**src/rtl/mem_pkg.sv**
```systemverilog
// Shared packet-buffer constants and types used by the write-port arbiter.
package mem_pkg;

  localparam int ADDR_W            = 16;
  localparam int BLOCK_BITS        = 32;
  localparam int NUM_PORTS_DEFAULT = 4;
  localparam int MAX_BURST_DEFAULT = 8;

  typedef logic [$clog2(NUM_PORTS_DEFAULT)-1:0] port_idx_t;

  typedef enum logic {
    ST_IDLE,
    ST_LOCKED
  } lock_state_e;

endpackage

```
**src/rtl/mem_wr_rr_arbiter_rr_pick.sv**
```systemverilog
// Rotating-priority picker: grants the first set request scanning from start_i upward.
module rr_pick #(
  parameter int N  = 4,
  parameter int IW = (N > 1) ? $clog2(N) : 1
) (
  input  logic [N-1:0]  req_i,
  input  logic [IW-1:0] start_i,
  output logic [N-1:0]  gnt_o,
  output logic [IW-1:0] idx_o,
  output logic          any_o
);

  always_comb begin
    int          cand;
    logic [IW-1:0] cidx;
    gnt_o = '0;
    idx_o = '0;
    any_o = 1'b0;
    cand  = 0;
    cidx  = '0;
    for (int k = 0; k < N; k++) begin
      cand = (int'(start_i) + k) % N;
      cidx = IW'(cand);
      if (!any_o && req_i[cidx]) begin
        any_o       = 1'b1;
        idx_o       = cidx;
        gnt_o[cidx] = 1'b1;
      end
    end
  end

endmodule

```
**src/rtl/mem_wr_rr_arbiter.sv**
```systemverilog
// Write-port arbiter for the shared packet buffer: TDM or work-conserving RR with
// optional burst lock, feeding a registered SRAM write port.
module mem_wr_rr_arbiter
  import mem_pkg::*;
#(
  parameter int  NUM_PORTS = NUM_PORTS_DEFAULT,
  parameter int  DATA_W    = BLOCK_BITS,
  parameter int  AW        = ADDR_W,
  parameter int  MAX_BURST = MAX_BURST_DEFAULT,
  localparam int PW        = (NUM_PORTS > 1) ? $clog2(NUM_PORTS) : 1
) (
  input  logic                             clk,
  input  logic                             rst,
  input  logic                             mode_rr_i,
  input  logic [NUM_PORTS-1:0]             req_valid_i,
  input  logic [NUM_PORTS-1:0]             req_last_i,
  input  logic [NUM_PORTS-1:0][AW-1:0]     req_addr_i,
  input  logic [NUM_PORTS-1:0][DATA_W-1:0] req_data_i,
  output logic [NUM_PORTS-1:0]             req_ready_o,
  output logic                             mem_we_o,
  output logic [AW-1:0]                    mem_addr_o,
  output logic [DATA_W-1:0]                mem_wdata_o,
  output logic [PW-1:0]                    mem_port_o,
  output logic                             lock_o
);

  localparam int CW = $clog2(MAX_BURST + 1);

  lock_state_e          state_q, state_d;
  logic [PW-1:0]        ptr_q, ptr_d;
  logic [PW-1:0]        lock_port_q, lock_port_d;
  logic [CW-1:0]        cnt_q, cnt_d;

  logic [NUM_PORTS-1:0] pick_gnt;
  logic [PW-1:0]        pick_idx;
  logic                 pick_any;
  logic [NUM_PORTS-1:0] ready;
  logic [PW-1:0]        acc_idx;
  logic                 accept;

  logic                 mem_we_q;
  logic [AW-1:0]        mem_addr_q;
  logic [DATA_W-1:0]    mem_wdata_q;
  logic [PW-1:0]        mem_port_q;

  function automatic logic [PW-1:0] inc_idx(input logic [PW-1:0] i);
    return (i == PW'(NUM_PORTS - 1)) ? '0 : i + 1'b1;
  endfunction

  rr_pick #(.N(NUM_PORTS), .IW(PW)) u_pick (
    .req_i   (req_valid_i),
    .start_i (ptr_q),
    .gnt_o   (pick_gnt),
    .idx_o   (pick_idx),
    .any_o   (pick_any)
  );

  // Grant selection: TDM slot owner, locked port, or RR scan from ptr.
  always_comb begin
    ready   = '0;
    acc_idx = ptr_q;
    accept  = 1'b0;
    if (!rst) begin
      if (!mode_rr_i) begin
        ready[ptr_q] = req_valid_i[ptr_q];
        accept       = req_valid_i[ptr_q];
      end else if (state_q == ST_LOCKED) begin
        ready[lock_port_q] = req_valid_i[lock_port_q];
        acc_idx            = lock_port_q;
        accept             = req_valid_i[lock_port_q];
      end else begin
        ready   = pick_gnt;
        acc_idx = pick_idx;
        accept  = pick_any;
      end
    end
  end

  always_comb begin
    state_d     = state_q;
    ptr_d       = ptr_q;
    lock_port_d = lock_port_q;
    cnt_d       = cnt_q;
    if (!mode_rr_i) begin
      state_d = ST_IDLE;
      cnt_d   = '0;
      ptr_d   = inc_idx(ptr_q);
    end else if (accept) begin
      if (state_q == ST_LOCKED) begin
        // The beat that brings the count to MAX_BURST ends the lock like a last beat.
        if (req_last_i[acc_idx] || cnt_q == CW'(MAX_BURST - 1)) begin
          state_d = ST_IDLE;
          cnt_d   = '0;
          ptr_d   = inc_idx(lock_port_q);
        end else begin
          cnt_d = cnt_q + 1'b1;
        end
      end else begin
        ptr_d = inc_idx(acc_idx);
        if (!req_last_i[acc_idx] && MAX_BURST > 1) begin
          state_d     = ST_LOCKED;
          lock_port_d = acc_idx;
          cnt_d       = CW'(1);
        end
      end
    end
  end

  always_ff @(posedge clk) begin
    if (rst) begin
      state_q     <= ST_IDLE;
      ptr_q       <= '0;
      lock_port_q <= '0;
      cnt_q       <= '0;
      mem_we_q    <= 1'b0;
      mem_addr_q  <= '0;
      mem_wdata_q <= '0;
      mem_port_q  <= '0;
    end else begin
      state_q     <= state_d;
      ptr_q       <= ptr_d;
      lock_port_q <= lock_port_d;
      cnt_q       <= cnt_d;
      mem_we_q    <= accept;
      if (accept) begin
        mem_addr_q  <= req_addr_i[acc_idx];
        mem_wdata_q <= req_data_i[acc_idx];
        mem_port_q  <= acc_idx;
      end
    end
  end

  assign req_ready_o = ready;
  assign mem_we_o    = mem_we_q;
  assign mem_addr_o  = mem_addr_q;
  assign mem_wdata_o = mem_wdata_q;
  assign mem_port_o  = mem_port_q;
  assign lock_o      = (state_q == ST_LOCKED) && mode_rr_i;

endmodule

```
**config.mk**
```make
export PLATFORM = ihp-sg13g2
export DESIGN_NAME = mem_wr_rr_arbiter
export DESIGN_NICKNAME = d
export VERILOG_FILES = /design/src/rtl/mem_pkg.sv /design/src/rtl/mem_wr_rr_arbiter_rr_pick.sv /design/src/rtl/mem_wr_rr_arbiter.sv
export SDC_FILE = /design/constraint.sdc
export NUM_CORES = 1
export LEC_CHECK = 0
export ABC_AREA = 1
export ABC_CLOCK_PERIOD_IN_PS = 2300
export BUFFER_PORTS_ARGS = -buffer_cell sg13g2_buf_2
export CORE_UTILIZATION = 50
export CTS_BUF_LIST = sg13g2_buf_4
export CTS_CLUSTER_SIZE = 7
export DETAILED_ROUTE_END_ITERATION = 16
export GPL_TIMING_DRIVEN = 1
export PLACE_DENSITY = 0.93
export SYNTH_ARGS = -nofsm -noshare
export SYNTH_HDL_FRONTEND = slang
export SYNTH_HIERARCHICAL = 1
export SYNTH_SLANG_ARGS = --single-unit
```
**constraint.sdc**
```tcl
create_clock -name clk -period 2.3 [get_ports clk]
set_clock_uncertainty 0.15 [all_clocks]
set_input_delay 0.115 -clock clk [delete_from_list [all_inputs] [get_ports clk]]
set_output_delay 0.115 -clock clk [all_outputs]
set_load 0.01 [all_outputs]
```
**ihp-sg13g2_excerpts/config.mk**
```make
# Excerpt of ihp-sg13g2/config.mk
# The design's config.mk overrides what is set with ?=.
export DONT_USE_CELLS += \
sg13g2_lgcp_1 \
sg13g2_sighold \
sg13g2_slgcp_1 \
sg13g2_dfrbp_2
export IO_PLACER_V ?= Metal2
export IO_PLACER_H ?= Metal3
export CORE_MARGIN ?= 17.5
export PLACE_DENSITY ?= 0.65
export MIN_ROUTING_LAYER    ?= Metal2
export MAX_ROUTING_LAYER    ?= Metal5
```
**ihp-sg13g2_excerpts/tech.lef**
```lef
# Excerpt of ihp-sg13g2/lef/sg13g2_tech.lef
LAYER Metal2
  TYPE ROUTING ;
  DIRECTION VERTICAL ;
  PITCH 0.48 ;
  WIDTH 0.20 ;
END Metal2
LAYER Metal3
  TYPE ROUTING ;
  DIRECTION HORIZONTAL ;
  PITCH 0.42 ;
  WIDTH 0.20 ;
END Metal3
LAYER Metal4
  TYPE ROUTING ;
  DIRECTION VERTICAL ;
  PITCH 0.48 ;
  WIDTH 0.20 ;
END Metal4
LAYER Metal5
  TYPE ROUTING ;
  DIRECTION HORIZONTAL ;
  PITCH 0.42 ;
  WIDTH 0.20 ;
END Metal5
# Excerpt of ihp-sg13g2/lef/sg13g2_stdcell.lef
SITE CoreSite
  CLASS CORE ;
  SIZE 0.48 BY 3.78 ;
END CoreSite
```
**ihp-sg13g2_excerpts/setRC.tcl**
```tcl
# Excerpt of ihp-sg13g2/setRC.tcl
# kohm/um and pF/um, for estimates until the routed wires are extracted.
set_layer_rc -layer Metal2 -resistance 2.53519E-03 -capacitance 1.69121E-04
set_layer_rc -layer Metal3 -resistance 1.54329E-03 -capacitance 1.82832E-04
set_layer_rc -layer Metal4 -resistance 6.31424E-04 -capacitance 1.66454E-04
set_layer_rc -layer Metal5 -resistance 6.84051E-04 -capacitance 8.57431E-05
set_wire_rc -signal -resistance 2.07259E-03 -capacitance 1.73072E-04
set_wire_rc -clock -resistance 2.48603E-03 -capacitance 1.44812E-04
```
**ihp-sg13g2_excerpts/cells.lib**
```liberty
/* Parts of the Liberty data used for synthesis and timing (excerpt, values as in the source).
   Cells: for some kinds of gate, the type with the most total area after synthesis (run 1). Some
   cells of the worst setup path after layout (run 1) are included. Delay tables are given for some
   arcs of that path, cut to the rows and columns near its slews and loads. Where several tables fit
   an arc's edges, the slowest sets its delay; tables that set no delay on this path are left out.
   The other tables are samples, cut to their first index points. Everything else is left out. */
/* ihp-sg13g2/lib/sg13g2_stdcell_typ_1p20V_25C.lib */
library (sg13g2_stdcell_typ_1p20V_25C) {
  delay_model : table_lookup;
  capacitive_load_unit (1,pf);
  leakage_power_unit : "1pW";
  time_unit : "1ns";
  voltage_unit : "1V";
  input_threshold_pct_fall : 50;
  input_threshold_pct_rise : 50;
  nom_temperature : 25;
  nom_voltage : 1.2;
  output_threshold_pct_fall : 50;
  output_threshold_pct_rise : 50;
  slew_lower_threshold_pct_fall : 20;
  slew_lower_threshold_pct_rise : 20;
  slew_upper_threshold_pct_fall : 80;
  slew_upper_threshold_pct_rise : 80;
  operating_conditions (sg13g2_stdcell_typ_1p20V_25C) {
    process : 1;
    temperature : 25;
    voltage : 1.2;
  }
  lu_table_template (TIMING_DELAY_7x7ds1) {
    variable_1 : input_net_transition;
    variable_2 : total_output_net_capacitance;
  }
  power_lut_template (passive_POWER_7x1ds1) {
    variable_1 : input_transition_time;
  }
  cell (sg13g2_a21oi_1) {
    area : 9.072;
    cell_leakage_power : 114.477;
    pin (Y) {
      direction : "output";
      function : "!((A1*A2)+B1)";
      timing () {
        related_pin : "B1";
        timing_sense : negative_unate;
        timing_type : combinational;
        when : "(A1 * !A2)";
        cell_rise (TIMING_DELAY_7x7ds1) {
          index_1 ("0.0186, 0.0966");
          index_2 ("0.001, 0.0234");
          values ( \
            "0.0442518, 0.177882", \
            "0.0714742, 0.213119" \
          );
        }
      }
    }
    pin (A1) {
      direction : "input";
      capacitance : 0.00301392;
    }
    pin (A2) {
      direction : "input";
      capacitance : 0.00304949;
    }
    pin (B1) {
      direction : "input";
      capacitance : 0.00287829;
    }
  }
  cell (sg13g2_dfrbpq_1) {
    area : 48.9888;
    cell_leakage_power : 510.516;
    pin (Q) {
      direction : "output";
      function : "IQ";
    }
    pin (CLK) {
      direction : "input";
      capacitance : 0.00276968;
      internal_power () {
        rise_power (passive_POWER_7x1ds1) {
          index_1 ("0.0186, 0.0966");
          values ( \
            "0.0110468, 0.0106605" \
          );
        }
      }
    }
    pin (D) {
      direction : "input";
      capacitance : 0.00141962;
    }
    pin (RESET_B) {
      direction : "input";
      capacitance : 0.00508666;
    }
    ff (IQ,IQN) {
      clear : "RESET_B'";
      clocked_on : "CLK";
      next_state : "D";
    }
  }
  cell (sg13g2_dfrbpq_2) {
    area : 50.8032;
    pin (Q) {
      direction : "output";
      function : "IQ";
      timing () {
        related_pin : "CLK";
        timing_sense : non_unate;
        timing_type : rising_edge;
        cell_fall (TIMING_DELAY_7x7ds1) {
          index_1 ("0.0186, 0.0966");
          index_2 ("0.001, 0.0468");
          values ( \
            "0.166796, 0.229169", \
            "0.204373, 0.266674" \
          );
        }
      }
    }
    pin (CLK) {
      direction : "input";
      capacitance : 0.00277906;
    }
    pin (D) {
      direction : "input";
      capacitance : 0.00142328;
    }
    pin (RESET_B) {
      direction : "input";
      capacitance : 0.00513072;
    }
    ff (IQ,IQN) {
      clear : "RESET_B'";
      clocked_on : "CLK";
      next_state : "D";
    }
  }
  cell (sg13g2_inv_8) {
    area : 18.144;
    pin (Y) {
      direction : "output";
      function : "!(A)";
      timing () {
        related_pin : "A";
        timing_sense : negative_unate;
        timing_type : combinational;
        cell_rise (TIMING_DELAY_7x7ds1) {
          index_1 ("0.0186, 0.0966, 0.174");
          index_2 ("0.001, 0.1872, 0.312");
          values ( \
            "0.0163317, 0.0846279, 0.12808", \
            "0.0300496, 0.127015, 0.172225", \
            "0.0366033, 0.160663, 0.211124" \
          );
        }
      }
    }
    pin (A) {
      direction : "input";
      capacitance : 0.0224507;
    }
  }
  cell (sg13g2_nand2_1) {
    area : 7.2576;
    cell_leakage_power : 81.2456;
    pin (Y) {
      direction : "output";
      function : "!(A*B)";
      timing () {
        related_pin : "A";
        timing_sense : negative_unate;
        timing_type : combinational;
        cell_fall (TIMING_DELAY_7x7ds1) {
          index_1 ("0.0186, 0.0966");
          index_2 ("0.001, 0.0234");
          values ( \
            "0.0301493, 0.124142", \
            "0.0529312, 0.165599" \
          );
        }
      }
    }
    pin (A) {
      direction : "input";
      capacitance : 0.00288593;
    }
    pin (B) {
      direction : "input";
      capacitance : 0.00297812;
    }
  }
  cell (sg13g2_nor2_2) {
    area : 10.8864;
    pin (Y) {
      direction : "output";
      function : "!(A+B)";
      timing () {
        related_pin : "B";
        timing_sense : negative_unate;
        timing_type : combinational;
        cell_rise (TIMING_DELAY_7x7ds1) {
          index_1 ("0.0186, 0.0966");
          index_2 ("0.001, 0.0234");
          values ( \
            "0.0310609, 0.0993172", \
            "0.0515849, 0.133242" \
          );
        }
      }
    }
    pin (A) {
      direction : "input";
      capacitance : 0.00580332;
    }
    pin (B) {
      direction : "input";
      capacitance : 0.00560432;
    }
  }
  cell (sg13g2_o21ai_1) {
    area : 9.072;
    cell_leakage_power : 126.64;
    pin (Y) {
      direction : "output";
      function : "!((A1+A2)*B1)";
    }
    pin (A1) {
      direction : "input";
      capacitance : 0.00337155;
    }
    pin (A2) {
      direction : "input";
      capacitance : 0.0033406;
    }
    pin (B1) {
      direction : "input";
      capacitance : 0.00320963;
    }
  }
}
```
After elaboration in Yosys (flattened, before gate mapping):

Cells that the tools add are included.

* mux-type cells: 60
* add/sub/neg operators: 7
* bitwise gates (word level): 8
* eq/ne operators: 7
* reduce and logical (&&, ||, !) cells: 17
* multipliers: 0
* divide/modulo/power cells: 0
* shift operators: 0
* order comparisons: 11

Operators by type and width (count)
* $bmux 32 s2: 1
* $mux 4: 10
* $bmux 16 s2: 1
* $mux 32: 1
* $mux 2: 14
* $mux 1: 21
* $lt 2x3->1 const B: 6
* $mux 16: 1
* $bmux 1 s2: 6
* $or 4x4->4: 3
* $demux 1 s2: 5
* $ge 2x1->1 const B: 5
* $logic_and 1x1->1: 9
* $add 2x1->2 const B: 4
* $and 4x4->4: 2
* $eq 2x2->1 const B: 3
* $add 2x2->2 const B: 2
* $add 4x1->4 const B: 1
* $eq 4x3->1 const B: 1
* $reduce_and 2->1: 2
* $reduce_and 4->1: 1
* $logic_not 1->1: 3
* $ne 3x2->1 const B: 1
* $not 1->1: 3
* 4 further kinds: 4

* output and inout bits: 56
* bits in registers: 60
* RAM bits: 0
* logic and storage cells: 118
* input bits: 203
* bits in read-only memories: 0
* memories kept: 0
* latch bits: 0

Logic depth before layout (Yosys ltp):

Gate-level depths: netlist (run 1).

* depth in word-level cells: 22
* gate-level depth with buffers: 23
* depth with buffers taken out: 20

By module:

The synthesis (run 1) kept the hierarchy.

Modules (own cells, without submodules)
* mem_wr_rr_arbiter: area each 8348.5 sq um, seq. area each 2939.3 sq um, cells an instance 686, instances 1
* rr_pick: area each 881.8 sq um, seq. area each 0.0 sq um, cells an instance 90, instances 1

Worst setup path after synthesis (run 1):

OpenSTA, ideal clock, no wires.

* kind: reg-to-reg
* from: register ptr_q[0]
* to: register mem_addr_q[8] (netlist: mem_addr_o[8])
* period minus slack after synthesis: 1923 ps
* setup time: 125 ps
* stages on the path, launching flop included: 20
* data arrival time: 1649 ps
* slack: 377 ps
* required time: 2025 ps
* buffers on the path: 4
* cells stage by stage: dfrbpq_1 > buf_16 > inv_8 > buf_16 > nand2_2 > nand2_2 > nand2_2 > nand2_2 > nor2_2 > nand2_1 > a21oi_1 > nand2_1 > nand2_1 > nand2_1 > nand2_2 > buf_8 > buf_1 > mux2_1 > a22oi_1 > a21oi_1

* word-level cells in the longest chain between the ends: 17
* elaborated cells between the ends (all ways): 33
* classes of those cells: 3 x add/sub; 24 x mux; 6 x reduce/logical

Ends and longest elaborated chain
* start: declaration: line mem_wr_rr_arbiter.sv:30 `logic [PW-1:0] ptr_q, ptr_d;`
* start signal: assignment: line mem_wr_rr_arbiter.sv:121 `ptr_q <= ptr_d;`
* branches (longest 11 deep; another with $add 2x1->2)
* $mux 2 (*): line mem_wr_rr_arbiter_rr_pick.sv:24 `if (!any_o && req_i[cidx]) begin`
* via pick_idx[0]: line mem_wr_rr_arbiter.sv:35 `logic [PW-1:0] pick_idx;`
* $mux 2 (*): line mem_wr_rr_arbiter.sv:67 `end else if (state_q == ST_LOCKED) begin`
* $mux 2 (*): line mem_wr_rr_arbiter.sv:64 `if (!mode_rr_i) begin`
* $mux 2 (*): line mem_wr_rr_arbiter.sv:63 `if (!rst) begin`
* $bmux 16 s2 (*): line mem_wr_rr_arbiter.sv:126 `mem_addr_q <= req_addr_i[acc_idx];`
* $mux 16 (implied by the code) (*): line mem_wr_rr_arbiter.sv:126
* end signal: assignment: line mem_wr_rr_arbiter.sv:126
* end: declaration: line mem_wr_rr_arbiter.sv:42 `logic [AW-1:0] mem_addr_q;`

Mark *: on every way through the listed nets, which the timed path passes. The select of a mux whose other input is x is not followed.
A chain may end at the register's enable or synchronous reset.

Final worst setup path (run 1):

* from: register ptr_q[0]
* to: register cnt_q[1]

* word-level cells in the longest chain between the ends: 20
* elaborated cells between the ends (all ways): 38
* classes of those cells: 3 x add/sub; 1 x eq/ne; 26 x mux; 8 x reduce/logical

Ends and longest elaborated chain
* branches (longest 11 deep; another with $add 2x1->2)
* $mux 2 (*): line mem_wr_rr_arbiter_rr_pick.sv:24
* via pick_idx[0]: line mem_wr_rr_arbiter.sv:35
* $mux 2 (*): line mem_wr_rr_arbiter.sv:67
* $mux 2 (*): line mem_wr_rr_arbiter.sv:64
* $mux 2 (*): line mem_wr_rr_arbiter.sv:63
* $bmux 1 s2 (*): line mem_wr_rr_arbiter.sv:91, mem_wr_rr_arbiter.sv:100
* $mux 1 (implied by the code) (*): line mem_wr_rr_arbiter.sv:91, mem_wr_rr_arbiter.sv:100
* $logic_or 1x1->1: line mem_wr_rr_arbiter.sv:91 `if (req_last_i[acc_idx] || cnt_q == CW'(MAX_BURST - 1)) begin`
* $mux 4: line mem_wr_rr_arbiter.sv:91
* $mux 4: line mem_wr_rr_arbiter.sv:89 `if (state_q == ST_LOCKED) begin`
* end signal: assignment: line mem_wr_rr_arbiter.sv:123 `cnt_q <= cnt_d;`
* end: declaration: line mem_wr_rr_arbiter.sv:32 `logic [CW-1:0] cnt_q, cnt_d;`

Marks and branches as above.

Cells and area after synthesis (run 1), for the excerpt's cell types:

Cells by type
* dfrbpq_1: count 60, area 2939.3 sq um
* nand2_1: count 141, area 1023.3 sq um
* o21ai_1: count 102, area 925.3 sq um
* a21oi_1: count 87, area 789.3 sq um
* nor2_2: count 5, area 54.4 sq um
* inv_8: count 1, area 18.1 sq um
* types not in the excerpt (23): count 380, area 3480.5 sq um
* all cells: count 776, area 9230.3 sq um

Cell delays on the worst setup path of the routed design (run 1):

Extracted parasitics: loads include the wires, and delays are computed at the effective capacitance, not at the whole load.

* kind: reg-to-reg
* launch clock arrival: 0.2655 ns

Arc by arc
* dfrbpq_2: timing arc CLK to Q, edge in and out rise to fall, input wire delay 0.0000 ns, slew at the input 0.0359 ns, fanout 4, output load 0.0224 pF, cell delay 0.2041 ns
* buf_8: timing arc A to X, edge in and out fall to fall, input wire delay 0.0002 ns, slew at the input 0.0468 ns, fanout 8, output load 0.0565 pF, cell delay 0.0959 ns
* inv_8: timing arc A to Y, edge in and out fall to rise, input wire delay 0.0005 ns, slew at the input 0.0360 ns, fanout 8, output load 0.0409 pF, cell delay 0.0350 ns
* nand2_1: timing arc A to Y, edge in and out rise to fall, input wire delay 0.0010 ns, slew at the input 0.0303 ns, fanout 1, output load 0.0064 pF, cell delay 0.0567 ns
* nand2_2: timing arc A to Y, edge in and out fall to rise, input wire delay 0.0000 ns, slew at the input 0.0512 ns, fanout 3, output load 0.0161 pF, cell delay 0.0532 ns
* nand2_1: timing arc B to Y, edge in and out rise to fall, input wire delay 0.0001 ns, slew at the input 0.0498 ns, fanout 1, output load 0.0088 pF, cell delay 0.0789 ns
* nor2_2: timing arc B to Y, edge in and out fall to rise, input wire delay 0.0001 ns, slew at the input 0.0631 ns, fanout 3, output load 0.0207 pF, cell delay 0.1094 ns
* nand2_2: timing arc A to Y, edge in and out rise to fall, input wire delay 0.0002 ns, slew at the input 0.1051 ns, fanout 2, output load 0.0152 pF, cell delay 0.0882 ns
* nor2b_1: timing arc B_N to Y, edge in and out fall to fall, input wire delay 0.0003 ns, slew at the input 0.0681 ns, fanout 1, output load 0.0035 pF, cell delay 0.0862 ns
* a21oi_1: timing arc B1 to Y, edge in and out fall to rise, input wire delay 0.0000 ns, slew at the input 0.0261 ns, fanout 1, output load 0.0045 pF, cell delay 0.0680 ns
* nand2_1: timing arc B to Y, edge in and out rise to fall, input wire delay 0.0000 ns, slew at the input 0.0646 ns, fanout 1, output load 0.0035 pF, cell delay 0.0608 ns
* nand2_1: timing arc A to Y, edge in and out fall to rise, input wire delay 0.0000 ns, slew at the input 0.0446 ns, fanout 2, output load 0.0118 pF, cell delay 0.0641 ns
* nand2_1: timing arc A to Y, edge in and out rise to fall, input wire delay 0.0001 ns, slew at the input 0.0640 ns, fanout 2, output load 0.0101 pF, cell delay 0.0858 ns
* nand2_2: timing arc A to Y, edge in and out fall to rise, input wire delay 0.0001 ns, slew at the input 0.0763 ns, fanout 6, output load 0.0389 pF, cell delay 0.1030 ns
* buf_1: timing arc A to X, edge in and out rise to rise, input wire delay 0.0006 ns, slew at the input 0.0969 ns, fanout 2, output load 0.0074 pF, cell delay 0.1018 ns
* nand2_1: timing arc A to Y, edge in and out rise to fall, input wire delay 0.0000 ns, slew at the input 0.0410 ns, fanout 1, output load 0.0037 pF, cell delay 0.0486 ns
* nand3_1: timing arc B to Y, edge in and out fall to rise, input wire delay 0.0000 ns, slew at the input 0.0365 ns, fanout 2, output load 0.0109 pF, cell delay 0.0656 ns
* nand2_2: timing arc A to Y, edge in and out rise to fall, input wire delay 0.0001 ns, slew at the input 0.0698 ns, fanout 3, output load 0.0133 pF, cell delay 0.0720 ns
* o21ai_1: timing arc A1 to Y, edge in and out fall to rise, input wire delay 0.0001 ns, slew at the input 0.0574 ns, fanout 3, output load 0.0154 pF, cell delay 0.1828 ns
* buf_2: timing arc A to X, edge in and out rise to rise, input wire delay 0.0002 ns, slew at the input 0.1827 ns, fanout 4, output load 0.0174 pF, cell delay 0.1456 ns
* nand2_1: timing arc A to Y, edge in and out rise to fall, input wire delay 0.0003 ns, slew at the input 0.0508 ns, fanout 1, output load 0.0035 pF, cell delay 0.0510 ns
* nand2_1: timing arc A to Y, edge in and out fall to rise, input wire delay 0.0000 ns, slew at the input 0.0374 ns, fanout 1, output load 0.0044 pF, cell delay 0.0382 ns
* nor2_1: timing arc B to Y, edge in and out rise to fall, input wire delay 0.0000 ns, slew at the input 0.0419 ns, fanout 1, output load 0.0028 pF, cell delay 0.0330 ns

* data arrival time: 2.1976 ns
* required time: 2.3071 ns
* slack: 0.1095 ns

==> metrics.log, run 1 <==
INFO  metric grt_max_degree = 17
INFO  metric yosys.area.top_type = sg13g2_dfrbpq_1
INFO  metric power.leakage = 384 nW
INFO  metric drv_cap = 0
INFO  metric post_synth_instance_area = 0.00923 mm^2
INFO  metric final_cell_mix = sg13g2_buf_2, sg13g2_nand2_1, sg13g2_o21ai_1, sg13g2_a21oi_1, sg13g2_nand2b_1
INFO  metric drt_drc_violations_left = 0
INFO  metric port_buffer_count = 258
INFO  metric fillerInstances = 908
INFO  metric worstMarginPinSlew = 214 ps
INFO  metric final-setup-viol-count = 0
INFO  metric critical_path_class = reg -> reg
INFO  metric slew_headroom = 0.915
INFO  metric clock_latency = 270 ps
INFO  metric holdWs = 14.9 ps
INFO  metric first_pass_grt_wire_length = 42,000 um
INFO  metric hold_class = in -> reg
INFO  metric placed_cells = 1,131
INFO  metric final_layout_size_suffix_gt1_frac = 0.286
INFO  metric yosysUniqueCellTypes = 29
INFO  metric flow.area_growth_from_synthesis = 41.5%
INFO  metric status = complete, but fails checks
INFO  metric worst_ir_drop_vdd = 0.00528 V
INFO  metric worstPathRequired = 2310 ps
INFO  metric grt_remaining_overflow = 0
INFO  metric tritoncts = built
INFO  metric timing.final.crit_share = 0.952
INFO  metric numnets_final = 1,395
INFO  metric die_w = 171 um
INFO  metric core = 0.0179 mm^2
INFO  metric cts.reportedPaths.clkPinSlew = 40 ps
INFO  metric syn_area_per_cell = 11.9 um^2
INFO  metric final_setup_slack_of_the_worst_path = 109 ps
INFO  metric cts_max_path_buffers = 2
INFO  metric post_layout_nonfiller_instances = 1,194
INFO  metric hold_viol_final = 0
INFO  metric failing_checks = max-fanout violations
INFO  metric power-per-cell-area = 264 mW/mm^2
INFO  metric finalWorstPathRequiredPeriod = 2190 ps
INFO  metric number_of_detailed_routing_iterations_run_before_antenna_repair = 5
INFO  metric dieArea = 0.0292 mm^2
INFO  metric vias = 6,603
INFO  metric num_antenna_cells = 0
INFO  metric die_height = 171 um
INFO  metric reg2reg_setup_slack = 110 ps
INFO  metric place_ws = 45.5 ps
INFO  metric cts_num_sinks = 60
INFO  metric worstSetupStartpointType = flop
INFO  metric achievable-frequency = 0.457 GHz
INFO  metric synth.top_cells.by_area = sg13g2_dfrbpq_1, sg13g2_nand2_1, sg13g2_o21ai_1
INFO  metric critical_path.cell_chain = buf_8, inv_8, nand2_1, nand2_2, nand2_1, nor2_2, nand2_2, nor2b_1, a21oi_1, nand2_1, nand2_1, nand2_1, nand2_2, buf_1, nand2_1, nand3_1, nand2_2, o21ai_1, buf_2, nand2_1, nand2_1, nor2_1
INFO  metric post_dp_cell_area = 0.0121 mm^2
INFO  metric detail_route.wl_per_cell = 23.7 um
INFO  metric io_pins = 259
INFO  metric synth_top_area_frac = 0.318
INFO  metric clockRootBuffer = sg13g2_buf_4
INFO  metric cpPeakStageDelay = 200 ps
INFO  metric iteration_0_drc_markers = 455
INFO  metric finalPower = 3.45 mW
INFO  metric routabilityCongestion = 0.606
INFO  metric grtUsageTotal = 0.126
INFO  metric cp_max_fo = 8
INFO  metric drv_fanout = 1
INFO  metric postSynthRegisterBits = 60
INFO  metric grt_pass1_vias = 6,323
INFO  metric critical_path.slowest_cell = sg13g2_dfrbpq_2
INFO  metric numCtsBuffers = 17
INFO  metric ant_nets = 0
INFO  metric path_common_cell = sg13g2_nand2_1
INFO  metric synthesis.yosys.warnings = 4
INFO  metric antenna_found_initial = 0
INFO  metric syn-instance-count = 776
INFO  metric final_common_cell = sg13g2_buf_2
INFO  metric initial_utilization = 0.516
INFO  metric wl_final = 28,400 um
INFO  metric timing.critical_path.to_type = flop
INFO  metric via_per_inst = 5.53
INFO  metric worst_ep_arrival_time = 2200 ps
INFO  metric slew_viol_final = 0
INFO  metric placed_wire_length_estimate_after_detailed_placement = 22,300 um
INFO  metric well_tap_count = 0
INFO  metric clock_tree.htree_level_count = 4
INFO  metric layout.cell_area.non_filler = 0.0131 mm^2
INFO  metric seq_area_frac_synth = 0.318
INFO  metric fp-row-count = 35
[report_power, final]
| group | switching, mW | internal, mW |
|---|---|---|
| logic | 0.726 | 0.571 |
| registers | 0.0477 | 1.57 |
| clock network | 0.258 | 0.273 |
[layer usage]
metal	global-route usage	vias up	wire (um)
Metal1	-	3359	-
Metal4	0.00609	2	1970
Metal3	0.180	322	11100
Metal2	0.337	2920	15300
Metal5	0	-	2
[Yosys cell counts (all sizes together)]
master and instances:
a21oi 88, a22oi 35, buf 60, dfrbpq 60, inv 78, mux2 7, nand2 159, nand2b 82
nand3 39, nand3b 1, nand4 2, nor2 35, nor2b 18, nor3 6, o21ai 102, tiehi 1
xnor2 1, xor2 2
[what timing repair did]
item,CTS,global route
endpoints found under the setup margin,0,56
endpoints found under the hold margin,24,0
gates resized for setup,0,15
setup buffers,0,10
hold buffers,32,0
[final cells by class]
type	count	area (um^2)	share of cell area
Timing Repair Buffer	398	3810	0.292
Clock inverter	4	21.8	0.00167
Sequential cell	60	2940	0.225
Inverter	78	446	0.0342
Clock buffer	17	247	0.0189
Multi-Input combinational cell	577	5160	0.395
Tie cell	60	435	0.0333
[worst paths after layout]
| check | startpoint | cells after the start | end |
|---|---|---|---|
| setup reg to reg | ptr_q[0]$_SDFFE_PP0P_ | 22 | cnt_q[1]$_SDFFE_PP0P_ |
| hold / removal | req_addr_i[60] | 4 | mem_addr_o[12]$_SDFFE_PP0P_ |
| setup / recovery | ptr_q[0]$_SDFFE_PP0P_ | 22 | cnt_q[1]$_SDFFE_PP0P_ |
| hold reg to reg | cnt_q[3]$_SDFFE_PP0P_ | 2 | cnt_q[3]$_SDFFE_PP0P_ |
[flip-flops by register name, indices dropped and copies added, names as in the netlist]
register and flops:
cnt_q 4, lock_port_q 2, mem_addr_o 16, mem_port_o 2, mem_wdata_o 32, mem_we_o 1
ptr_q 2, state_q 1
[metrics by stage]
stage / setup TNS [ps] / utilization
floorplan: 0 / -
global placement: 0 / 0.678
detailed placement: 0 / 0.678
CTS: 0 / 0.722
global route: -75.6 / 0.729
finish: 0 / 0.729
[worst max-delay path, delay by kind of cell (launching register included)]
kind                   cells  cell delay, ps
buffers and inverters      4             380
AO/OA/AOI/OAI              2             250
flip-flops                 1             200
AND/OR/NAND/NOR           16            1100
[kinds of logic (layout without fill, tap and decap cells)]
kind of cell           count (synthesis)  after routing  share of synthesized area
flip-flops                            60             60                      0.318
AO/OA/AOI/OAI                        225            225                      0.228
multiplexers                           7              7                     0.0138
XOR/XNOR                               3              3                    0.00472
AND/OR/NAND/NOR                      342            342                      0.309
buffers and inverters                138            497                      0.124
other                                  1             60                   0.000786
No activity file was read; power rests on OpenSTA's default activity.
==> run 2: changes to the inputs <==
--- a/config.mk
+++ b/config.mk
@@ -9,10 +9,11 @@
 export ABC_CLOCK_PERIOD_IN_PS = 2300
 export BUFFER_PORTS_ARGS = -buffer_cell sg13g2_buf_2
-export CORE_UTILIZATION = 50
+export CORE_UTILIZATION = 51
 export CTS_BUF_LIST = sg13g2_buf_4
 export CTS_CLUSTER_SIZE = 7
 export DETAILED_ROUTE_END_ITERATION = 16
 export GPL_TIMING_DRIVEN = 1
-export PLACE_DENSITY = 0.93
+export PLACE_DENSITY = 0.94
+export SLEW_MARGIN = 15
 export SYNTH_ARGS = -nofsm -noshare
 export SYNTH_HDL_FRONTEND = slang
--- a/constraint.sdc
+++ b/constraint.sdc
@@ -3,3 +3,3 @@
 set_input_delay 0.115 -clock clk [delete_from_list [all_inputs] [get_ports clk]]
 set_output_delay 0.115 -clock clk [all_outputs]
-set_load 0.01 [all_outputs]
+set_load 0.005 [all_outputs]
==> metrics.log, run 2 (synthesis gave the netlist of run 1 again) <==
INFO  metric status = complete, but fails checks
INFO  metric failing_checks = max-fanout violations
INFO  metric hold-path-endpoint = mem_wdata_o[13]$_SDFFE_PP0P_
INFO  metric die_height = 170 um
INFO  metric reg2reg_setup_slack = 90 ps
INFO  metric worst_ep_arrival_time = 2220 ps
INFO  metric timing.setup.tns = 0 ps
INFO  metric critical_path.slowest_cell = sg13g2_dfrbpq_2
INFO  metric cts.reportedPaths.clkPinSlew = 40 ps
INFO  metric first_pass_grt_wire_length = 46,500 um
INFO  metric worstMarginPinSlew = 213 ps
INFO  metric final_common_cell = sg13g2_buf_2
INFO  metric unrepaired_setup_endpoints_after_global_routing = yes
INFO  metric critical_path.reg2reg.endpoint = ptr_q[0]$_SDFFE_PP0P_
INFO  metric layout.cell_area.non_filler = 0.0134 mm^2
INFO  metric clock_tree.htree_level_count = 4
INFO  metric flow.area_growth_from_synthesis = 45.7%
INFO  metric antenna_found_initial = 0
INFO  metric port_buffer_count = 258
INFO  metric drt_drc_violations_left = 0
INFO  metric ant_nets = 0
INFO  metric hold_class = in -> reg
INFO  metric cp_max_fo = 7
INFO  metric fp-row-count = 35
INFO  metric final-setup-viol-count = 0
INFO  metric worst_ir_drop_vdd = 0.00451 V
INFO  metric numCtsBuffers = 17
INFO  metric wl_final = 31,900 um
INFO  metric iteration_0_drc_markers = 654
INFO  metric post_layout_nonfiller_instances = 1,223
INFO  metric placed_cells = 1,135
INFO  metric cpPeakStageDelay = 250 ps
INFO  metric grtUsageTotal = 0.144
INFO  metric hold_path_depth = 4
INFO  metric initial_utilization = 0.521
INFO  metric cts_max_path_buffers = 2
INFO  metric drv_cap = 0
INFO  metric dieArea = 0.0287 mm^2
INFO  metric final_setup_slack_of_the_worst_path = 90.6 ps
INFO  metric critical_path.cell_chain = buf_8, xor2_1, nand2_1, nand2_2, nand4_1, nand3_1, inv_1, nor2_1, nor2_1, o21ai_1, buf_2, buf_1, nand3_1, nand3_1, nand2_2, nand2_1, nand2_1, nor2b_1
INFO  metric critical_path_class = reg -> reg
INFO  metric number_of_detailed_routing_iterations_run_before_antenna_repair = 5
INFO  metric well_tap_count = 0
INFO  metric grt_pass1_vias = 6,651
INFO  metric timing.critical_path.depth = 18
INFO  metric critical-path-top-delay-family = simple AND/OR/NAND/NOR gates
INFO  metric placed_wire_length_estimate_after_detailed_placement = 22,800 um
INFO  metric worstHoldStart = req_data_i[109]
INFO  metric vias = 7,184
INFO  metric num_antenna_cells = 0
INFO  metric routedLengthmetal2 = 16,500 um
INFO  metric slew_viol_final = 0
INFO  metric metal4WireLength = 3250 um
INFO  metric power-per-cell-area = 263 mW/mm^2
INFO  metric tritoncts = built
INFO  metric place_ws = -36.8 ps
INFO  metric via_per_inst = 5.87
INFO  metric r2r_cells = 18
INFO  metric final_layout_size_suffix_gt1_frac = 0.284
INFO  metric achievable-frequency = 0.453 GHz
INFO  metric worstSetupStartpointType = flop
INFO  metric final_cell_mix = sg13g2_buf_2, sg13g2_nand2_1, sg13g2_o21ai_1, sg13g2_buf_1, sg13g2_a21oi_1
INFO  metric finalWorstPathRequiredPeriod = 2210 ps
INFO  metric slew_headroom = 0.915
INFO  metric cts_num_sinks = 60
INFO  metric regToRegStartpoint = ptr_q[0]$_SDFFE_PP0P_
INFO  metric largest_register_ffs = 32
INFO  metric core = 0.0177 mm^2
INFO  metric die_w = 170 um
INFO  metric timing.critical_path.to_type = flop
INFO  metric numnets_final = 1,424
INFO  metric detail_route.wl_per_cell = 26.1 um
INFO  metric grt_remaining_overflow = 0
INFO  metric timing.final.crit_share = 0.961
INFO  metric grt_max_degree = 17
INFO  metric critPathBufInv = 4
INFO  metric io_pins = 259
INFO  metric power.leakage = 369 nW
INFO  metric worstPathRequired = 2310 ps
INFO  metric clockRootBuffer = sg13g2_buf_4
INFO  metric drv_fanout = 1
INFO  metric post_dp_cell_area = 0.0121 mm^2
INFO  metric hold_viol_final = 0
INFO  metric routed_length_on_metal3 = 12,100 um
INFO  metric clock_latency = 270 ps
INFO  metric routabilityCongestion = 0.635
run 2: changes by cell type in the layout (fill, tap and decap cells not counted):
cell,previous run,this run
sg13g2_buf_1,79,89
sg13g2_buf_2,276,279
sg13g2_buf_4,22,21
sg13g2_buf_8,6,8
sg13g2_dlygate4sd3_1,32,47
sg13g2_nand2_1,140,139
sg13g2_nand2_2,19,20
sg13g2_nor2b_1,17,16
sg13g2_nor2b_2,1,2
run 2: worst min-delay path: cells and delay by family:
kind / cells / cell delay, ps
buffers and inverters: 1 / 50
AND/OR/NAND/NOR: 1 / 60
AO/OA/AOI/OAI: 2 / 140
run 2: metal layers:
layer	track usage	vias up	part of all wire
Metal1	-	3417	-
Metal2	0.394	3218	0.52
Metal3	0.197	537	0.38
Metal4	0.00873	12	0.10
Metal5	0	-	0.0033
run 2: what timing repair did:
action                                  4_1_cts  5_1_grt
endpoints found under the setup margin       13       57
hold buffers                                 45        2
pin swaps                                     1       13
endpoints found under the hold margin        26        2
setup buffers                                 2       18
gates resized for setup                       2       30
run 2: how the worst max path moves through the flow:
stage                                startpoint                           to  slack (ps)
after floorplan           ptr_q[0]$_SDFFE_PP0P_   mem_addr_o[8]$_SDFFE_PP0P_         380
after global placement    ptr_q[0]$_SDFFE_PP0P_   mem_addr_o[1]$_SDFFE_PP0P_          60
after detailed placement  ptr_q[0]$_SDFFE_PP0P_   mem_addr_o[1]$_SDFFE_PP0P_         -40
after CTS                 ptr_q[0]$_SDFFE_PP0P_  mem_wdata_o[6]$_SDFFE_PP0P_          20
after global routing      ptr_q[0]$_SDFFE_PP0P_        ptr_q[1]$_SDFFE_PP0P_        -110
final                     ptr_q[0]$_SDFFE_PP0P_        ptr_q[0]$_SDFFE_PP0P_          90
run 2: area by class of cell:
cell class	count	area, um^2
Fill cell	811	4270
Sequential cell	60	2940
Clock buffer	17	247
Inverter	78	446
Tie cell	60	435
Multi-Input combinational cell	577	5170
Timing Repair Buffer	427	4190
Clock inverter	4	21.8
run 2: where the power goes:
group | switching [mW] | internal, mW
clock network | 0.280 | 0.274
logic | 0.751 | 0.606
registers | 0.0532 | 1.57
run 2: through the flow:
step / utilization / power [mW] / hold slack [ps]
global placement: 0.686 / 2.78 / 116
floorplan: - / 2.39 / 104
CTS: 0.743 / 3.42 / 0.563
global route: 0.759 / 3.72 / 4.16
finish: 0.759 / 3.54 / 5.56
detailed placement: 0.686 / 2.82 / 123
==> run 3: changes to the inputs <==
- ABC_AREA: 1 -> default
- ABC_CLOCK_PERIOD_IN_PS: 2300 -> 2810
- CORE_UTILIZATION: 51 -> 52
- PLACE_DENSITY: 0.94 -> 0.95
- clock period: 2.3 -> 2.81 ns (I/O delays scaled with it)
==> metrics.log, run 3 <==
INFO  metric status = complete, but fails checks
INFO  metric failing_checks = max-fanout violations
INFO  metric ant_nets = 0
INFO  metric count_of_cells_resized_by_post_cts_repair = 0
INFO  metric final_cell_mix = sg13g2_buf_2, sg13g2_nand2_1, sg13g2_a21oi_1, sg13g2_dfrbpq_1, sg13g2_tiehi
INFO  metric placed_cells = 770
INFO  metric seq_area_frac_synth = 0.376
INFO  metric post_dp_cell_area = 0.0105 mm^2
INFO  metric worstPathRequired = 2800 ps
INFO  metric yosysMostFrequentCell = sg13g2_nand2_1
INFO  metric fillerInstances = 677
INFO  metric final_layout_size_suffix_gt1_frac = 0.362
INFO  metric global_route.usage.metal4 = 0.00625
INFO  metric die_height = 158 um
INFO  metric place_ws = 574 ps
INFO  metric cell_internal_pwr = 1.88 mW
INFO  metric power.share.combinational = 0.292
INFO  metric power-per-cell-area = 224 mW/mm^2
INFO  metric final-setup-viol-count = 0
INFO  metric top_usage_layer = Metal2
INFO  metric seqPwrFrac = 0.533
INFO  metric synth-main-ff-cell = sg13g2_dfrbpq_1
INFO  metric synth_top_area_frac = 0.376
INFO  metric antenna_found_initial = 0
INFO  metric timing.critical_path.to_type = flop
INFO  metric final_common_cell = sg13g2_buf_2
INFO  metric worst_ep_arrival_time = 2260 ps
INFO  metric grt_max_degree = 17
INFO  metric worst_ir_drop_vdd = 0.00502 V
INFO  metric post_layout_nonfiller_instances = 791
INFO  metric final_setup_slack_of_the_worst_path = 542 ps
INFO  metric number_of_detailed_routing_iterations_run_before_antenna_repair = 5
INFO  metric detail_route.wl_per_cell = 28.6 um
INFO  metric placed_wire_length_estimate_after_detailed_placement = 19,500 um
INFO  metric syn_area_per_cell = 18.0 um^2
INFO  metric io_pins = 259
INFO  metric grtUsageTotal = 0.120
INFO  metric slew_headroom = 0.852
INFO  metric slew_viol_final = 0
INFO  metric hold_class = in -> reg
INFO  metric port_buffer_count = 258
INFO  metric timing.setup.tns = 0 ps
INFO  metric dieArea = 0.0248 mm^2
INFO  metric fp-row-count = 32
INFO  metric clock_latency = 270 ps
INFO  metric power.leakage = 319 nW
INFO  metric grt_remaining_overflow = 0
INFO  metric worstSetupStartpointType = flop
INFO  metric fin_util = 0.731
INFO  metric hold_viol_final = 0
INFO  metric drt_drc_violations_left = 0
INFO  metric core = 0.0147 mm^2
INFO  metric timing.final.crit_share = 0.807
INFO  metric unrepaired_setup_endpoints_after_global_routing = no
INFO  metric yosys.area.top_type = sg13g2_dfrbpq_1
INFO  metric numnets_final = 992
INFO  metric ctsHoldBuffers = 0
INFO  metric cts_num_sinks = 60
INFO  metric yosysUniqueCellTypes = 29
INFO  metric initial_utilization = 0.530
INFO  metric wl_final = 22,600 um
INFO  metric worstHoldStart = rst
INFO  metric clockRootBuffer = sg13g2_buf_4
INFO  metric finalWorstPathRequiredPeriod = 2270 ps
INFO  metric cp-startpoint = ptr_q[0]$_SDFFE_PP0P_
INFO  metric switching_share = 0.221
INFO  metric tritoncts = built
INFO  metric cts_max_path_buffers = 2
INFO  metric die_w = 158 um
INFO  metric post_synth_instance_area = 0.00781 mm^2
INFO  metric flow.area_growth_from_synthesis = 38.0%
INFO  metric regToRegStartpoint = ptr_q[0]$_SDFFE_PP0P_
INFO  metric clkPwrFrac = 0.175
INFO  metric clock_tree.htree_level_count = 4
INFO  metric well_tap_count = 0
INFO  metric critical_path_class = reg -> reg
INFO  metric achievable-frequency = 0.441 GHz
INFO  metric drv_fanout = 1
INFO  metric synth.cells.most_frequent = sg13g2_nand2_1, sg13g2_a21oi_1, sg13g2_dfrbpq_1
INFO  metric grt_util_metal3 = 0.176
INFO  metric grt_use_metal2 = 0.316
INFO  metric cts.reportedPaths.clkPinSlew = 40 ps
INFO  metric netSwitchingPower = 0.535 mW
INFO  metric via_per_inst = 5.78
INFO  metric num_antenna_cells = 0
INFO  metric drv_cap = 0
INFO  metric postSynthRegisterBits = 60
INFO  metric iteration_0_drc_markers = 277
INFO  metric worstMarginPinSlew = 371 ps
INFO  metric routabilityCongestion = 0.648
INFO  metric first_pass_grt_wire_length = 33,300 um
INFO  metric postCtsSetupRepairBufs = 0
INFO  metric cp_max_fo = 8
INFO  metric numCtsBuffers = 17
INFO  metric synth.top_cells.by_area = sg13g2_dfrbpq_1, sg13g2_mux4_1, sg13g2_nand2_1
INFO  metric grt_pass1_vias = 4,602
INFO  metric synthesis.yosys.warnings = 4
INFO  metric largest_register_ffs = 32
INFO  metric syn-instance-count = 435
INFO  metric vias = 4,575
INFO  metric layout.cell_area.non_filler = 0.0108 mm^2
[run 3: changes by cell type after synthesis, sizes merged, moves of 9 or more]
cell    previous run  this run
nand2b            82         8
a21oi             88        67
nor2b             18         9
nand3             39         8
mux4               0        49
nand2            159       114
inv               78        15
buf               60        39
a22oi             35         4
nor2              35         9
o21ai            102        19
[run 3: final cells by class]
class                           count  area [um^2]  area share
Inverter                           15         87.1     0.00808
Clock inverter                      4         21.8     0.00202
Sequential cell                    60         2940       0.273
Multi-Input combinational cell    320         4290       0.398
Clock buffer                       17          247      0.0229
Timing Repair Buffer              315         2760       0.256
Tie cell                           60          435      0.0404
[run 3: cells by family (layout without fill, tap and decap cells)]
logic type,after synthesis,after routing,synth area share
AO/OA/AOI/OAI,99,99,0.121
flip-flops,60,60,0.376
XOR/XNOR,2,2,0.00372
multiplexers,59,59,0.263
AND/OR/NAND/NOR,160,160,0.162
buffers and inverters,54,351,0.0734
other,1,60,0.000929
[run 3: metrics by stage]
step / power (mW) / hold WS [ps]
after floorplan: 1.77 / 100
after global placement: 1.97 / 115
after detailed placement: 2.00 / 116
after CTS: 2.42 / 58.8
after global routing: 2.53 / 48.8
final: 2.42 / 59.3
[run 3: metal layers]
layer   routed length (um)  part of all wire  vias to the layer above
Metal1                   -                 -                     2313
Metal2               11900              0.53                     2087
Metal3                9660              0.43                      175
Metal4                1050             0.046                        0
Metal5                   0                 0                        -
[run 3: path summary, 6_finish.rpt]
path / end / slack, ps / cells past startpoint
max: mem_wdata_o[18]$_SDFFE_PP0P_ / 540 / 12
min: mem_wdata_o[26]$_SDFFE_PP0P_ / 60 / 3
max reg2reg: mem_wdata_o[18]$_SDFFE_PP0P_ / 540 / 12
min reg2reg: cnt_q[3]$_SDFFE_PP0P_ / 130 / 2
[run 3: worst max-delay path: stages (launching register included)]
cell and delay [ps]:
sg13g2_dfrbpq_1 250, sg13g2_buf_1 180, sg13g2_nand2b_1 110, sg13g2_a21oi_1 80, sg13g2_a21oi_1 120, sg13g2_mux2_1 130, sg13g2_mux2_1 130, sg13g2_buf_1 200
sg13g2_buf_1 240, sg13g2_buf_1 230, sg13g2_mux4_1 150, sg13g2_nand2_1 60, sg13g2_a21oi_1 90
[run 3: power by group through the flow]
stage          registers (mW)  clock network (mW)  logic (mW)
2_1_floorplan            1.30                   0       0.475
6_report                 1.29               0.424       0.706
3_5_place_dp             1.30                   0       0.697
5_1_grt                  1.30               0.477       0.759
3_3_place_gp             1.30                   0       0.668
4_1_cts                  1.29               0.434       0.701
